$ cat src/rtl/pipeline_pkg.sv
// Shared parameters and helpers for the elastic pipeline family.
package pipeline_pkg;

  localparam int DEFAULT_WIDTH = 1;
  localparam int DEFAULT_DEPTH = 1;

  // Occupancy counter width: enough to hold 0..depth, never narrower than 1 bit.
  function automatic int count_w(input int depth);
    int w;
    w = $clog2(depth + 1);
    if (w < 1) begin
      w = 1;
    end else begin
      w = w;
    end
    return w;
  endfunction

endpackage

$ cat src/rtl/elastic_stage.sv
// One elastic register slice: valid bit plus payload, loading whenever it is
// empty or its current item moves on, so bubbles collapse under a stall.
module elastic_stage
  import pipeline_pkg::*;
#(
  parameter int Width = DEFAULT_WIDTH
) (
  input  logic             clk,
  input  logic             rst,
  input  logic             flush,
  input  logic             up_valid,
  input  logic [Width-1:0] up_data,
  input  logic             down_ready,
  output logic             up_ready,
  output logic             v,
  output logic [Width-1:0] d
);

  logic             v_q;
  logic             v_d;
  logic [Width-1:0] d_q;
  logic [Width-1:0] d_d;
  logic             advance_s;
  logic             load_s;

  // Handshake and next-state for the slice.
  always_comb begin
    advance_s = v_q & down_ready;
    up_ready  = ~v_q | advance_s;
    load_s    = up_ready & up_valid & ~flush;
    v_d       = v_q;
    d_d       = d_q;
    if (flush) begin
      v_d = 1'b0;
    end else if (up_ready) begin
      v_d = up_valid;
    end else begin
      v_d = v_q;
    end
    if (load_s) begin
      d_d = up_data;
    end else begin
      d_d = d_q;
    end
  end

  // Slice state register.
  always_ff @(posedge clk or posedge rst) begin
    if (rst) begin
      v_q <= 1'b0;
      d_q <= {Width{1'b0}};
    end else begin
      v_q <= v_d;
      d_q <= d_d;
    end
  end

  assign v = v_q;
  assign d = d_q;

endmodule

$ cat src/rtl/elastic_pipeline.sv
// Valid/ready pipeline of Depth elastic slices with flush and an occupancy
// count; Depth == 0 degenerates to a wire-through with flush gating.
module elastic_pipeline
  import pipeline_pkg::*;
#(
  parameter int  Width  = DEFAULT_WIDTH,
  parameter int  Depth  = DEFAULT_DEPTH,
  localparam int CountW = count_w(Depth)
) (
  input  logic              clk,
  input  logic              rst,
  input  logic              in_valid,
  output logic              in_ready,
  input  logic [Width-1:0]  in_data,
  output logic              out_valid,
  input  logic              out_ready,
  output logic [Width-1:0]  out_data,
  input  logic              flush,
  output logic [CountW-1:0] count
);

  if (Depth == 0) begin : g_pass
    assign out_valid = in_valid;
    assign out_data  = in_data;
    assign in_ready  = out_ready & ~flush;
    assign count     = {CountW{1'b0}};
  end else begin : g_pipe
    logic [Depth-1:0]  v_s;
    logic [Depth-1:0]  up_ready_s;
    logic [Width-1:0]  d_s [Depth];
    logic              in_xfer_s;
    logic              out_xfer_s;
    logic [CountW-1:0] count_q;
    logic [CountW-1:0] count_d;

    for (genvar i = 0; i < Depth; i++) begin : g_stage
      logic             up_valid_s;
      logic [Width-1:0] up_data_s;
      logic             down_ready_s;

      if (i == 0) begin : g_first
        assign up_valid_s = in_valid;
        assign up_data_s  = in_data;
      end else begin : g_chain
        assign up_valid_s = v_s[i-1];
        assign up_data_s  = d_s[i-1];
      end

      if (i == Depth - 1) begin : g_last
        assign down_ready_s = out_ready;
      end else begin : g_inner
        assign down_ready_s = up_ready_s[i+1];
      end

      elastic_stage #(.Width(Width)) u_stage (
        .clk        (clk),
        .rst        (rst),
        .flush      (flush),
        .up_valid   (up_valid_s),
        .up_data    (up_data_s),
        .down_ready (down_ready_s),
        .up_ready   (up_ready_s[i]),
        .v          (v_s[i]),
        .d          (d_s[i])
      );
    end

    assign in_ready   = ~flush & up_ready_s[0];
    assign out_valid  = v_s[Depth-1];
    assign out_data   = d_s[Depth-1];
    assign in_xfer_s  = in_valid & in_ready;
    // An output handshake during flush is discarded, so it must not decrement.
    assign out_xfer_s = v_s[Depth-1] & out_ready & ~flush;

    // Occupancy tracking from the two port handshakes.
    always_comb begin
      count_d = count_q;
      if (flush) begin
        count_d = {CountW{1'b0}};
      end else if (in_xfer_s && !out_xfer_s) begin
        count_d = count_q + CountW'(1'b1);
      end else if (!in_xfer_s && out_xfer_s) begin
        count_d = count_q - CountW'(1'b1);
      end else begin
        count_d = count_q;
      end
    end

    // Occupancy register.
    always_ff @(posedge clk or posedge rst) begin
      if (rst) begin
        count_q <= {CountW{1'b0}};
      end else begin
        count_q <= count_d;
      end
    end

    assign count = count_q;
  end

endmodule

$ cat config.mk
export PLATFORM = asap7
export DESIGN_NAME = elastic_pipeline
export DESIGN_NICKNAME = d
export VERILOG_FILES = /design/src/rtl/pipeline_pkg.sv /design/src/rtl/elastic_stage.sv /design/src/rtl/elastic_pipeline.sv
export SDC_FILE = /design/constraint.sdc
export NUM_CORES = 1
export LEC_CHECK = 0
export BUFFER_PORTS_ARGS = -buffer_cell BUFx2_ASAP7_75t_R
export CAP_MARGIN = 20
export CORE_AREA = 3 3 7.1 7.3
export CORNER = WC
export DETAILED_ROUTE_END_ITERATION = 8
export DIE_AREA = 0 0 10.1 10.3
export MAX_ROUTING_LAYER = M5
export SLEW_MARGIN = 10
export SYNTH_ARGS = -nofsm -noshare
export SYNTH_HDL_FRONTEND = slang
export SYNTH_HIERARCHICAL = 1
export SYNTH_MINIMUM_KEEP_SIZE = 0
export SYNTH_SLANG_ARGS = --single-unit
$ cat constraint.sdc
# times in ps, capacitances in fF
create_clock -name clk -period 630 [get_ports clk]
set_input_delay 63 -clock clk [delete_from_list [all_inputs] [get_ports clk]]
set_output_delay 63 -clock clk [all_outputs]
set_load 2 [all_outputs]
# Yosys cells after proc, flatten, opt, wreduce, memory -nomap -nowiden
# Index checks and enable logic that the tools add are counted.
[op_classes]
n_addsub = 2
multipliers = 0
div = 0
n_lt_le_gt_ge = 0
n_eq_ne = 0
shifts = 0
muxes = 5
bitwise_logic = 9
reduce_logical = 6
[op_table]
columns = ["cell", "count"]
rows = [
  ["1-bit AND", 6],
  ["1-bit two-way mux", 5],
  ["3-bit nonzero test", 1],
  ["1-bit logical AND", 2],
  ["1-bit zero test", 2],
  ["1-bit NOT", 2],
  ["2-bit nonzero test", 1],
  ["1-bit adder (second input constant)", 1],
  ["1-bit OR", 1],
  ["1-bit subtractor (second input constant)", 1],
]
[word_totals]
regBits = 3
latchBits = 0
ramBits = 0
rom_bits = 0
input_bits = 6
output_inout_bits = 4
word_cells = 25
n_memories = 0

# Longest topological paths before layout
# Gate-level depths: netlist of run 1.
[depth]
word_depth = 9
depth_mapped = 6
mapped_depth_nobuf = 6

# Cells and area by module
# Netlist of run 1, hierarchy kept.
[modules_own_cells]
columns = ["module", "instances", "cells_each", "area_per_inst_um2", "seq_area_each_um2"]
rows = [
  ["elastic_stage", 1, 14, 1.633, 0.758],
  ["elastic_pipeline", 1, 11, 1.327, 0.379],
]

# Worst setup path before layout of run 1
# OpenSTA, ideal clock, no wires.
[synth_path]
path_type = "reg2reg"
start = "reg g_pipe.g_stage[0].u_stage.v_q"
end = "reg g_pipe.count_q (netlist: count)"
setup_time_ps = 34.0
arrival_ps = 278.9
required_ps = 596.0
setup_slack_ps = 317.1
path_stages_with_launch = 7
path_buffers = 0
synth_period_minus_slack_ps = 312.9
cell_sequence = "DFFASRHQNx1 NOR2x2 INVx1 AND2x4 XNOR2x1 AND3x1 OA21x2"
[synth_between]
elab_chain_cells = 7
word_cells_on_any_way = 13
cone_classes = "2 x mux; 6 x bitwise; 5 x reduce/logical"
[synth_rtl]
columns = ["element", "line_no", "text"]
rows = [
  ["start: declaration", "elastic_stage.sv:19", "logic v_q;"],
  ["start signal: assignment", "elastic_stage.sv:53", "v_q <= v_d;"],
  ["1-bit AND or 1-bit NOT (tied branches)", "elastic_stage.sv:28, elastic_stage.sv:29", ""],
  ["1-bit OR (*)", "elastic_stage.sv:29", "up_ready = ~v_q | advance_s;"],
  ["net g_pipe.up_ready_s", "elastic_pipeline.sv:29", "logic [Depth-1:0] up_ready_s;"],
  ["1-bit AND (*)", "elastic_pipeline.sv:68", "assign in_ready = ~flush & up_ready_s[0];"],
  ["1-bit AND (*)", "elastic_pipeline.sv:71", "assign in_xfer_s = in_valid & in_ready;"],
  ["1-bit logical AND or 1-bit zero test (tied branches)", "elastic_pipeline.sv:80, elastic_pipeline.sv:82", ""],
  ["1-bit two-way mux or 1-bit logical AND (tied branches)", "elastic_pipeline.sv:80, elastic_pipeline.sv:82", ""],
  ["1-bit two-way mux or 3-bit nonzero test (tied branches)", "--", ""],
  ["end signal: assignment", "elastic_pipeline.sv:92", "count_q <= {CountW{1'b0}};"],
  ["end signal: assignment", "elastic_pipeline.sv:94", "count_q <= count_d;"],
  ["end: declaration", "elastic_pipeline.sv:33", "logic [CountW-1:0] count_q;"],
]
# The timed path passes the listed nets; every way through them passes the cells marked *.
# A chain may end at the register's enable or synchronous reset.

# Worst setup path in the final report of run 1
[layout_path]
start = "reg g_pipe.g_stage[0].u_stage.v_q"
end = "out in_ready"
[layout_between]
elab_chain_cells = 3
word_cells_on_any_way = 4
cone_classes = "4 x bitwise"
[layout_rtl]
columns = ["element", "line_no", "text"]
rows = [
  ["1-bit AND or 1-bit NOT (tied branches)", "elastic_stage.sv:28, elastic_stage.sv:29", ""],
  ["1-bit OR (*)", "elastic_stage.sv:29", ""],
  ["net g_pipe.up_ready_s", "elastic_pipeline.sv:29", ""],
  ["1-bit AND (*)", "elastic_pipeline.sv:68", ""],
  ["end: declaration", "elastic_pipeline.sv:13", "output logic in_ready,"],
]
# Marked as above.

==> tab_implementation.tex, run 1 <==
\begin{tabular}{lr}
\hline
Metric & Value \\
\hline
\multicolumn{2}{l}{\textbf{Worst setup path}} \\
Critical-path top delay cell & DFFASRHQNx1\_ASAP7\_75t\_R \\
Worst flop-to-flop path endpoint & count \\
Crit path buffers/inverters & 2 \\
FF-to-FF setup slack & 303 ps \\
Startpoint of the worst register-to-register path & g\_pipe.g\_stage[0].u\_stage/v \\
Dominant delay contributor by cell family on the critical path & flip-flops \\
Cell depth of the worst flop-to-flop path & 6 \\
Setup crit start kind & flop \\
Arrival time of data at the critical path endpoint & 272 ps \\
Critical path endpoint category & output pin \\
Largest stage delay on the critical path & 110 ps \\
Startpoint-to-endpoint class of the critical path & reg2out \\
Ordered list of cells on the worst path & NOR2x2 > INVx1 > AND2x2 > BUFx2 \\
Critical path data required time & 567 ps \\
Max FO, Critical Path & 3 \\
\multicolumn{2}{l}{\textbf{Timing}} \\
Slew Viols, Final & 0 \\
Period minus WS final & 335 ps \\
Worst slew margin relative to its limit & 0.791 \\
Final total negative setup slack & 0 ps \\
Total of endpoints with negative setup slack in the final report & 0 \\
Maximum achievable frequency & 2980 MHz \\
Post-route clock period utilization & 0.532 \\
Unrepaired setup endpoints after global routing & false \\
Number of endpoints with negative hold slack in the final report & 0 \\
Slew at the pin closest to its max-slew limit & 67.0 ps \\
Fin Clk Skew & 2.11 ps \\
\multicolumn{2}{l}{\textbf{Power and ir drop}} \\
Worst vdd ir & 0.000594 V \\
Combinational share of power & 0.279 \\
Power consumption & 16.1 uW \\
Power spent charging and discharging nets & 4.75 uW \\
Switching part of the total & 0.295 \\
Clock share of power & 0.442 \\
Share of total power in sequential cells & 0.280 \\
Cell-internal power & 11.3 uW \\
Power Dens Cells & 3340 mW/mm\^{}2 \\
Static Leakage & 0.0421 uW \\
\multicolumn{2}{l}{\textbf{Synthesis}} \\
Cell accounting for the most synthesized area & DFFASRHQNx1\_ASAP7\_75t\_R \\
Post-synthesis area per instance & 0.118 um\^{}2 \\
Synth warn & 33 \\
Post-synthesis instance area & 2.96 um\^{}2 \\
Number of distinct library cells after synthesis & 13 \\
Synthesized instance count & 25 \\
Yosys top cell area share & 0.384 \\
Post-synthesis sequential area ratio & 0.384 \\
Post-synthesis register bit count & 3 \\
Top cells by area, synth & DFFASRHQNx1\_ASAP7\_75t\_R 38\%, INVx1\_ASAP7\_75t\_R 12\%, OA21x2\_ASAP7\_75t\_R 10\% \\
\multicolumn{2}{l}{\textbf{Die}} \\
Width of the die & 10.1 um \\
Initial core utilization & 0.180 \\
Y dimension of the die & 10.3 um \\
Number of placed I/O pins & 10 \\
Core Area & 16.4 um\^{}2 \\
Full die area & 104 um\^{}2 \\
Placement Rows & 15 \\
\multicolumn{2}{l}{\textbf{Placement}} \\
Post-detail-place hpwl & 66 um \\
Number of buffers inserted by port buffering & 9 \\
Weighted congestion reported at the end of routability-driven placement & 0.463 \\
\multicolumn{2}{l}{\textbf{Detailed routing}} \\
Routed wire length & 70 um \\
Starting DRC count in detailed routing & 0 \\
Number of detailed-route iterations in the first pass & 1 \\
Residual DRC count & 0 \\
Post-detailed-route via-to-cell ratio & 3.33 \\
Antenna violation net count after detailed routing & 0 \\
Routed length per instance & 1.01 um \\
Vias & 230 \\
\multicolumn{2}{l}{\textbf{Outcome}} \\
Result of the run & finished clean \\
\multicolumn{2}{l}{\textbf{Cells and area}} \\
Final layout net count & 46 \\
Area taken by multi-input logic gates & 1.28 um\^{}2 \\
Diode count & 0 \\
Layout cell share with drive strength beyond 1 & 0.538 \\
FF/Latch Area & 1.14 um\^{}2 \\
Number of fill cells in the layout & 87 \\
Synth-to-Final Area Change & 63.0\% \\
\multicolumn{2}{l}{\textbf{Clock tree}} \\
Clk pin slew, worst setup/hold paths & 14 ps \\
CTS Hold Buffers Added & 0 \\
TritonCTS Buffers & 3 \\
Number of clock sinks seen by CTS & 3 \\
Post-CTS Setup Inserts & 0 \\
Buffers from clock root to sink, at most & 2 \\
Clock Tree Root & BUFx2\_ASAP7\_75t\_R \\
TritonCTS clock tree & done \\
Total of cells resized after clock tree synthesis & 0 \\
Insertion delay to the later sink of the worst-skew pair & 50 ps \\
H-tree lvl count & 1 \\
\multicolumn{2}{l}{\textbf{Global routing}} \\
Wire length of the first global-routing pass & 104 um \\
GRT Resource Usage Total & 0.0120 \\
Pin count of the biggest net entering global routing & 5 \\
Overflow left after global routing & 0 \\
GR Util M4 & 0.0130 \\
Number of global-route vias before repair & 234 \\
M3 track demand over resource in global routing & 0.00908 \\
M2 track demand over resource & 0.0127 \\
GRT Max-Usage Layer & M5 \\
\multicolumn{2}{l}{\textbf{Min path}} \\
Hold Path Class & in2async \\
\multicolumn{2}{l}{\textbf{Run}} \\
Number of max-cap violations & 0 \\
\hline
\end{tabular}
-- layout make-up --
class / count / share of cell area
tap: 30 / 0.181
inverter: 9 / 0.0937
multi-input combinational: 11 / 0.266
sequential: 3 / 0.236
clock buffer: 4 / 0.0604
timing repair buffer: 9 / 0.136
tie: 3 / 0.0272
-- cell families after synthesis --
| kind of cell | Yosys count | synth area share |
|---|---|---|
| AO/OA/AOI/OAI | 5 | 0.182 |
| XOR/XNOR | 1 | 0.0591 |
| buffers and inverters | 9 | 0.153 |
| flip-flops | 3 | 0.384 |
| other | 2 | 0.0296 |
| AND/OR/NAND/NOR | 5 | 0.192 |
-- power groups by stage --
stage | combinational [uW] | clock, uW | sequential (uW)
2_1_floorplan | 3.02 | 0 | 4.54
3_3_place_gp | 4.60 | 0 | 4.56
3_5_place_dp | 4.61 | 0 | 4.56
4_1_cts | 4.62 | 7.26 | 4.52
5_1_grt | 4.83 | 7.60 | 4.53
6_report | 4.49 | 7.12 | 4.51
-- cell usage in the layout, fill, tap and decap left out --
cell type / netlist / routed
AND2x2_ASAP7_75t_R: 1 / 1
AND2x4_ASAP7_75t_R: 1 / 1
AND3x1_ASAP7_75t_R: 1 / 1
AOI21x1_ASAP7_75t_R: 1 / 1
BUFx2_ASAP7_75t_R: 0 / 13
DFFASRHQNx1_ASAP7_75t_R: 3 / 3
INVx1_ASAP7_75t_R: 8 / 8
INVx5_ASAP7_75t_R: 1 / 1
NOR2x2_ASAP7_75t_R: 1 / 1
OA211x2_ASAP7_75t_R: 1 / 1
OA21x2_ASAP7_75t_R: 3 / 3
OR4x1_ASAP7_75t_R: 1 / 1
TIEHIx1_ASAP7_75t_R: 2 / 3
XNOR2x1_ASAP7_75t_R: 1 / 1
-- state kept, by name, indices dropped and copies added, names as in the netlist --
name	count
count	1
g_pipe.g_stage.u_stage/d	1
g_pipe.g_stage.u_stage/v	1
-- worst reg2reg max path, stage by stage, from the launching register on --
cell and delay [ps]:
DFFASRHQNx1_ASAP7_75t_R 102, NOR2x2_ASAP7_75t_R 31, INVx1_ASAP7_75t_R 24, AND2x4_ASAP7_75t_R 31
XNOR2x1_ASAP7_75t_R 35, AND3x1_ASAP7_75t_R 40, OA21x2_ASAP7_75t_R 31
-- per-stage QoR --
step | cells | hold WS (ps) | util | instance area (um^2) | worst slack [ps]
2_1_floorplan | 26 | 40.9 | - | 3.00 | 317
3_3_place_gp | 65 | 71.0 | 0.276 | 4.53 | 305
3_5_place_dp | 65 | 71.1 | 0.276 | 4.53 | 308
4_1_cts | 69 | 16.6 | 0.294 | 4.83 | 291
5_1_grt | 69 | 17.9 | 0.294 | 4.83 | 283
6_report | 69 | 16.8 | 0.294 | 4.83 | 295
-- per-layer routing --
metal	wire length (um)	up-vias
M3	20	16
M2	19	113
M7	0	-
M5	8	0
M1	-	96
M6	0	0
M4	21	5
-- Yosys cell counts --
cell / number
OA21x2_ASAP7_75t_R: 3
OR4x1_ASAP7_75t_R: 1
INVx1_ASAP7_75t_R: 8
INVx5_ASAP7_75t_R: 1
XNOR2x1_ASAP7_75t_R: 1
NOR2x2_ASAP7_75t_R: 1
DFFASRHQNx1_ASAP7_75t_R: 3
AND3x1_ASAP7_75t_R: 1
AOI21x1_ASAP7_75t_R: 1
OA211x2_ASAP7_75t_R: 1
AND2x2_ASAP7_75t_R: 1
AND2x4_ASAP7_75t_R: 1
TIEHIx1_ASAP7_75t_R: 2
-- worst max path at each step --
stage,startpoint,to,slack [ps],depth (start not counted)
floorplan,g_pipe.g_stage[0].u_stage/v,count,317,6
global placement,g_pipe.g_stage[0].u_stage/v,count,305,6
global route,g_pipe.g_stage[0].u_stage/v,in_ready,283,4
finish,g_pipe.g_stage[0].u_stage/v,in_ready,295,4
detailed placement,g_pipe.g_stage[0].u_stage/v,count,308,6
CTS,g_pipe.g_stage[0].u_stage/v,in_ready,291,4
Note: power is estimated with default switching activity, not from simulation.
==> run 2, diff against run 1 <==
Settings changed: ABC_AREA set to 1.
Clock period 630 ps to 270 ps, I/O delays scaled along.
==> run 2 against run 1 <==
Compared with the run above:
- the run now ends with setup timing unresolved
- utilization rose by 9.4 points
- combinational power rose to 3.5 times the previous value
- first-iteration DRC count did not move
- die area did not move
- register-to-register slack got worse by 320 ps
- clock skew rose by 0.26 ps
- power rose to 2.7 times the previous value
- critical endpoint is now count
==> tab_implementation.tex, run 2 <==
\begin{tabular}{lr}
\hline
Metric & Value \\
\hline
\multicolumn{2}{l}{\textbf{Power and ir drop}} \\
Static Leakage & 0.0608 uW (+45\%) \\
Power Dens Cells & 6850 mW/mm\^{}2 (+100\%) \\
Worst vdd ir & 0.00113 V (+91\%) \\
\multicolumn{2}{l}{\textbf{Run}} \\
Number of max-cap violations & 0 (unchanged) \\
\multicolumn{2}{l}{\textbf{Placement}} \\
Weighted congestion reported at the end of routability-driven placement & 0.472 (+2.0\%) \\
Number of buffers inserted by port buffering & 9 (unchanged) \\
Placed Area & 5.73 um\^{}2 (+26\%) \\
Post-detail-place hpwl & 75.5 um (+14\%) \\
\multicolumn{2}{l}{\textbf{Timing}} \\
Worst slew margin relative to its limit & 0.732 (-0.0585) \\
Number of endpoints with negative hold slack in the final report & 0 (unchanged) \\
Period minus WS final & 287 ps \\
Final total negative setup slack & -33.3 ps (-33.3 ps) \\
Post-route clock period utilization & 1.06 \\
Slew Viols, Final & 0 (unchanged) \\
Total of endpoints with negative setup slack in the final report & 2 (+2) \\
Fin Clk Skew & 2.37 ps (+0.262 ps) \\
Maximum achievable frequency & 3490 MHz \\
Slew at the pin closest to its max-slew limit & 85.7 ps (+18.7 ps) \\
Worst setup margin & -16.7 ps (-312 ps) \\
Unrepaired setup endpoints after global routing & true \\
\multicolumn{2}{l}{\textbf{Die}} \\
Width of the die & 10.1 um (unchanged) \\
Placement Rows & 15 (unchanged) \\
Core Area & 16.4 um\^{}2 (unchanged) \\
Full die area & 104 um\^{}2 (unchanged) \\
Number of placed I/O pins & 10 (unchanged) \\
Y dimension of the die & 10.3 um (unchanged) \\
Initial core utilization & 0.244 (+0.0631) \\
\multicolumn{2}{l}{\textbf{Worst setup path}} \\
CP most frequent cell & NOR2x2\_ASAP7\_75t\_R \\
Critical path data required time & 287 ps (-280 ps) \\
Critical path endpoint category & flop \\
Ordered list of cells on the worst path & NOR2x2 > INVx4 > BUFx6f > AND3x1 > AOI21x1 > NOR2x2 \\
Arrival time of data at the critical path endpoint & 303 ps (+31 ps) \\
Max FO, Critical Path & 3 (unchanged) \\
FF-to-FF setup slack & -17 ps (-320 ps) \\
Critical-path top delay cell & DFFASRHQNx1\_ASAP7\_75t\_R \\
Setup crit start kind & flop \\
Startpoint-to-endpoint class of the critical path & reg2reg \\
Largest stage delay on the critical path & 102 ps (-8 ps) \\
\multicolumn{2}{l}{\textbf{Cells and area}} \\
Commonest non-fill, non-tap cells in the layout & 15 x BUFx2\_ASAP7\_75t\_R, 7 x INVx1\_ASAP7\_75t\_R, 4 x NOR2x1\_ASAP7\_75t\_R \\
FF/Latch Area & 1.14 um\^{}2 (unchanged) \\
Final layout net count & 61 (+33\%) \\
Post-Layout Inst Area & 6.37 um\^{}2 (+32\%) \\
Synth-to-Final Area Change & 59.5\% \\
Number of fill cells in the layout & 110 (+26\%) \\
Area taken by multi-input logic gates & 2.25 um\^{}2 (+75\%) \\
Diode count & 0 (unchanged) \\
Layout cell share with drive strength beyond 1 & 0.519 (-0.0199) \\
Leading cell type in the layout, fill and taps excluded & BUFx2\_ASAP7\_75t\_R \\
Share of the core filled with cells & 0.388 (+0.0942) \\
\multicolumn{2}{l}{\textbf{Synthesis}} \\
Synth async-reset ratio & 1.00 (unchanged) \\
Post-synthesis register bit count & 3 (unchanged) \\
Synthesized instance count & 36 (+44\%) \\
Cell accounting for the most synthesized area & DFFASRHQNx1\_ASAP7\_75t\_R \\
Post-synthesis area per instance & 0.111 um\^{}2 (-6.3\%) \\
Yosys top cell area share & 0.285 (-0.0996) \\
Post-synthesis instance area & 4.00 um\^{}2 (+35\%) \\
Top cells by instance count after synthesis & 8 x INVx1\_ASAP7\_75t\_R, 4 x NOR2x1\_ASAP7\_75t\_R, 3 x DFFASRHQNx1\_ASAP7\_75t\_R, 3 x NAND2x1\_ASAP7\_75t\_R \\
Top flip-flop cell by instance count after synthesis & DFFASRHQNx1\_ASAP7\_75t\_R \\
Top cells by area, synth & DFFASRHQNx1\_ASAP7\_75t\_R 28\%, INVx1\_ASAP7\_75t\_R 8.8\%, NOR2x1\_ASAP7\_75t\_R 8.8\% \\
Synth warn & 33 (unchanged) \\
Number of distinct library cells after synthesis & 15 (+2) \\
Post-synthesis sequential area ratio & 0.285 (-0.0996) \\
Most numerous cell in the Yosys netlist & INVx1\_ASAP7\_75t\_R \\
\multicolumn{2}{l}{\textbf{Detailed routing}} \\
Starting DRC count in detailed routing & 0 (unchanged) \\
M3 wirelength from detailed routing & 29 um (+45\%) \\
Post-route M2 wirelength & 29 um (+53\%) \\
Routed length per instance & 0.976 um (-3.8\%) \\
Vias & 311 (+35\%) \\
Routed wire length & 82 um (+17\%) \\
Post-detailed-route via-to-cell ratio & 3.70 (+11\%) \\
Total length of routed M4 wires & 14 um (-33\%) \\
Antenna violation net count after detailed routing & 0 (unchanged) \\
Residual DRC count & 0 (unchanged) \\
Number of detailed-route iterations in the first pass & 1 (unchanged) \\
\multicolumn{2}{l}{\textbf{Clock tree}} \\
Clk pin slew, worst setup/hold paths & 15 ps (about the same) \\
Number of clock sinks seen by CTS & 3 (unchanged) \\
Buffers from clock root to sink, at most & 2 (unchanged) \\
Clock Tree Root & BUFx2\_ASAP7\_75t\_R \\
TritonCTS clock tree & done \\
TritonCTS Buffers & 3 (unchanged) \\
Insertion delay to the later sink of the worst-skew pair & 50 ps (about the same) \\
H-tree lvl count & 1 (unchanged) \\
\multicolumn{2}{l}{\textbf{Global routing}} \\
M3 track demand over resource in global routing & 0.0162 (+0.00709) \\
M2 track demand over resource & 0.0177 (+0.00501) \\
GRT Resource Usage Total & 0.0144 (+0.00239) \\
Pin count of the biggest net entering global routing & 6 (+1) \\
Overflow left after global routing & 0 (unchanged) \\
GRT Max-Usage Layer & M2 \\
Number of global-route vias before repair & 327 (+40\%) \\
Wire length of the first global-routing pass & 137 um (+32\%) \\
GR Util M4 & 0.0161 (+0.00314) \\
\multicolumn{2}{l}{\textbf{Outcome}} \\
Result of the run & finished, violations left \\
Violations in the final reports & setup timing \\
\multicolumn{2}{l}{\textbf{Min path}} \\
Hold Path Class & in2reg \\
\hline
\end{tabular}
## run 2: report_power, final
group	internal, uW	switching (uW)	total [uW]
sequential	9.82	1.49	11.3
combinational	7.12	8.43	15.6
clock	11.5	5.22	16.7
total	28.4	15.1	43.6
## run 2: timing repair
item | in CTS | in global routing
hold buffers | 1 | 0
endpoints found under the hold margin | 3 | 0
pin swaps | 1 | 2
setup buffers | 1 | 0
endpoints found under the setup margin | 2 | 3
resized for setup | 4 | 1
## run 2: layout make-up
type                    instances  share of cell area
tie cells                       3              0.0206
flip-flops and latches          3               0.178
inverters                      11              0.0938
clock buffers                   4              0.0458
repair buffers                 13               0.172
multi-input cells              20               0.352
well taps                      30               0.137
## run 2: cells by family (layout without fill, tap and decap cells)
group,Yosys count,count (layout),synth area share
AND/OR/NAND/NOR,15,15,0.405
buffers and inverters,11,28,0.146
AO/OA/AOI/OAI,5,5,0.142
flip-flops,3,3,0.285
other,2,3,0.0219
## run 2: worst max-delay path, delay by kind of cell (launching register included)
kind | cells | cell delay [ps]
DFF | 1 | 102
and+or+nand+nor | 3 | 89
AOI/OAI and AO/OA | 1 | 21
buffers and inverters | 2 | 41
## run 2: metal layers
metal  up-vias  share of wire
M1         134              -
M2         155           0.35
M3          14           0.35
M4           8           0.17
M5           0          0.085
M6           0              0
M7           -              0
## run 2: worst paths after layout
| path | endpoint | cells past startpoint | startpoint |
|---|---|---|---|
| max | count | 6 | g_pipe.g_stage[0].u_stage/v |
| min | g_pipe.g_stage[0].u_stage/d | 3 | in_data |
| max reg2reg | count | 6 | g_pipe.g_stage[0].u_stage/v |
| min reg2reg | g_pipe.g_stage[0].u_stage/d | 3 | g_pipe.g_stage[0].u_stage/d |
| max in group asynchronous | g_pipe.g_stage[0].u_stage/d | 3 | rst |
| min in group asynchronous | count | 3 | rst |
## run 2: stage by stage
stage          power [uW]  instances  hold WS, ps  setup slack, ps
6_report             43.6         84         4.26            -16.7
5_1_grt              45.6         84         5.33            -27.9
4_1_cts              44.0         84         3.57            -20.6
3_5_place_dp         26.0         78         34.4           -0.936
3_3_place_gp         26.0         78         34.1            0.516
2_1_floorplan        21.2         37         4.91            0.328
==> run 3, diff against run 2 <==
Settings changed: BUFFER_PORTS_ARGS -buffer_cell BUFx2_ASAP7_75t_R to not set, DONT_BUFFER_PORTS set to 1.
==> run 3 against run 2 <==
Compared with the run above:
- critical endpoint unchanged
- register-to-register slack improved by 15 ps
- highest routed layer unchanged
- design area decreased by 4.6%
- non-clock buffer count decreased by 2
- the run still ends with setup timing unresolved
==> tab_implementation.tex, run 3 (same netlist as run 2, synthesis figures left out) <==
\begin{tabular}{lr}
\hline
Metric & Value \\
\hline
\multicolumn{2}{l}{\textbf{Clock tree}} \\
Buffers from clock root to sink, at most & 2 (unchanged) \\
Insertion delay to the later sink of the worst-skew pair & 50 ps (about the same) \\
Clk pin slew, worst setup/hold paths & 16 ps (about the same) \\
Number of clock sinks seen by CTS & 3 (unchanged) \\
Clock Tree Root & BUFx2\_ASAP7\_75t\_R \\
H-tree lvl count & 1 (unchanged) \\
TritonCTS Buffers & 3 (unchanged) \\
TritonCTS clock tree & done \\
\multicolumn{2}{l}{\textbf{Timing}} \\
Worst slew margin relative to its limit & 0.731 (-0.00115) \\
Number of endpoints with negative hold slack in the final report & 0 (unchanged) \\
Post-route clock period utilization & 1.01 (-0.0547) \\
Unrepaired setup endpoints after global routing & true \\
Final total negative setup slack & -1.94 ps (+31.3 ps) \\
Period minus WS final & 272 ps (-14.8 ps) \\
Worst setup margin & -1.94 ps (+14.8 ps) \\
Maximum achievable frequency & 3680 MHz (+5.4\%) \\
Total of endpoints with negative setup slack in the final report & 1 (-1) \\
Fin Clk Skew & 2.76 ps (+0.388 ps) \\
Slew at the pin closest to its max-slew limit & 86.1 ps (+0.369 ps) \\
Slew Viols, Final & 0 (unchanged) \\
\multicolumn{2}{l}{\textbf{Detailed routing}} \\
Starting DRC count in detailed routing & 0 (unchanged) \\
Total length of routed M4 wires & 17 um (+21\%) \\
Vias & 294 (-5.5\%) \\
Number of detailed-route iterations in the first pass & 1 (unchanged) \\
Antenna violation net count after detailed routing & 0 (unchanged) \\
Residual DRC count & 0 (unchanged) \\
Post-detailed-route via-to-cell ratio & 3.59 (-3.2\%) \\
Post-route M2 wirelength & 26 um (-10\%) \\
M3 wirelength from detailed routing & 36 um (+24\%) \\
Routed length per instance & 1.06 um (+8.7\%) \\
Routed wire length & 87 um (+6.1\%) \\
\multicolumn{2}{l}{\textbf{Worst setup path}} \\
Startpoint-to-endpoint class of the critical path & reg2reg \\
FF-to-FF setup slack & -2 ps (+15 ps) \\
Critical path data required time & 286 ps (about the same) \\
Max FO, Critical Path & 3 (unchanged) \\
Arrival time of data at the critical path endpoint & 288 ps (-15 ps) \\
Cell depth of the worst flop-to-flop path & 6 (unchanged) \\
Worst flop-to-flop path endpoint & count \\
Worst setup path startpoint & g\_pipe.g\_stage[0].u\_stage/v \\
Setup crit start kind & flop \\
Startpoint of the worst register-to-register path & g\_pipe.g\_stage[0].u\_stage/v \\
Capturing element of the worst setup path & count \\
Critical path endpoint category & flop \\
\multicolumn{2}{l}{\textbf{Global routing}} \\
Overflow left after global routing & 0 (unchanged) \\
Number of global-route vias before repair & 326 (-0.31\%) \\
Wire length of the first global-routing pass & 143 um (+4.4\%) \\
GRT Resource Usage Total & 0.0154 (+0.00102) \\
Pin count of the biggest net entering global routing & 6 (unchanged) \\
\multicolumn{2}{l}{\textbf{Die}} \\
Width of the die & 10.1 um (unchanged) \\
Placement Rows & 15 (unchanged) \\
Full die area & 104 um\^{}2 (unchanged) \\
Number of placed I/O pins & 10 (unchanged) \\
Y dimension of the die & 10.3 um (unchanged) \\
Core Area & 16.4 um\^{}2 (unchanged) \\
Initial core utilization & 0.244 (unchanged) \\
\multicolumn{2}{l}{\textbf{Placement}} \\
Weighted congestion reported at the end of routability-driven placement & 0.469 (-0.70\%) \\
Number of buffers inserted by port buffering & 0 (-9) \\
Post-detail-place hpwl & 77.3 um (+2.4\%) \\
\multicolumn{2}{l}{\textbf{Cells and area}} \\
Diode count & 0 (unchanged) \\
Final layout net count & 59 (-3.3\%) \\
Synth-to-Final Area Change & 52.2\% \\
Number of fill cells in the layout & 113 (+2.7\%) \\
Leading cell type in the layout, fill and taps excluded & BUFx2\_ASAP7\_75t\_R \\
Share of the core filled with cells & 0.371 (-0.0178) \\
Layout cell share with drive strength beyond 1 & 0.500 (-0.0185) \\
Commonest non-fill, non-tap cells in the layout & 15 x BUFx2\_ASAP7\_75t\_R, 7 x INVx1\_ASAP7\_75t\_R, 4 x NOR2x1\_ASAP7\_75t\_R \\
\multicolumn{2}{l}{\textbf{Run}} \\
Number of max-cap violations & 0 (unchanged) \\
\multicolumn{2}{l}{\textbf{Outcome}} \\
Result of the run & finished, violations left \\
Violations in the final reports & setup timing \\
\multicolumn{2}{l}{\textbf{Power and ir drop}} \\
Static Leakage & 0.0544 uW (-11\%) \\
Power Dens Cells & 6860 mW/mm\^{}2 (+0.16\%) \\
Worst vdd ir & 0.00111 V (-2.3\%) \\
\multicolumn{2}{l}{\textbf{Min path}} \\
Hold Path Depth & 3 (unchanged) \\
Hold Path Class & in2reg \\
\hline
\end{tabular}
-- run 3: changes by cell type in the layout (fill, tap and decap cells not counted) --
cell                before  now
BUFx6f_ASAP7_75t_R       2    0
-- run 3: final cells by class --
cell class / instances / area (um^2) / share of cell area
clock buffer: 4 / 0.292 / 0.0480
inverter: 11 / 0.598 / 0.0983
multi-input combinational: 20 / 2.25 / 0.369
sequential: 3 / 1.14 / 0.187
tap: 30 / 0.875 / 0.144
tie: 3 / 0.131 / 0.0216
timing repair buffer: 11 / 0.802 / 0.132
-- run 3: per-stage QoR --
| step | area, um^2 | total power [uW] | setup WS (ps) | hold WS, ps | cells |
|---|---|---|---|---|---|
| finish | 6.08 | 41.7 | -1.94 | 3.50 | 82 |
| floorplan | 4.05 | 21.2 | 0.328 | 4.91 | 37 |
| global placement | 5.22 | 23.4 | 2.49 | 5.36 | 71 |
| detailed placement | 5.22 | 23.6 | -0.631 | 5.49 | 71 |
| global route | 6.08 | 43.9 | -10.1 | 3.45 | 82 |
| CTS | 6.01 | 42.0 | -4.42 | 0.147 | 81 |
-- run 3: repair_timing --
action	in CTS	in global routing
hold endpoints to repair	5	1
setup buffers	0	0
hold buffers	6	1
resized for setup	1	0
setup endpoints to repair	2	2
-- run 3: worst min path at each step --
stage | end | slack [ps] | from
after floorplan | count | 5 | rst
after global placement | count | 5 | rst
after detailed placement | count | 5 | rst
after CTS | g_pipe.g_stage[0].u_stage/d | 0.1 | flush
after global routing | count | 3 | flush
final | count | 3 | flush
-- run 3: power breakdown --
part           internal (uW)  leakage, uW  switching (uW)
Clock                   11.5      0.00377            5.34
Sequential              9.81      0.00686            1.48
Combinational           6.02       0.0438            7.49
-- run 3: routing by layer --
layer,global-route usage,vias to the layer above,part of all wire
M7,-,-,0
M6,-,0,0
M5,0.00874,0,0.069
M4,0.0181,6,0.20
M3,0.0173,12,0.41
M2,0.0167,146,0.30
M1,-,130,-
-- run 3: critical path: stages (launching register included) --
cell	delay, ps
DFFASRHQNx1_ASAP7_75t_R	102
INVx2_ASAP7_75t_R	28
NAND2x2_ASAP7_75t_R	23
NOR2x1_ASAP7_75t_R	23
INVx1_ASAP7_75t_R	23
AOI21x1_ASAP7_75t_R	22
NOR2x2_ASAP7_75t_R	17
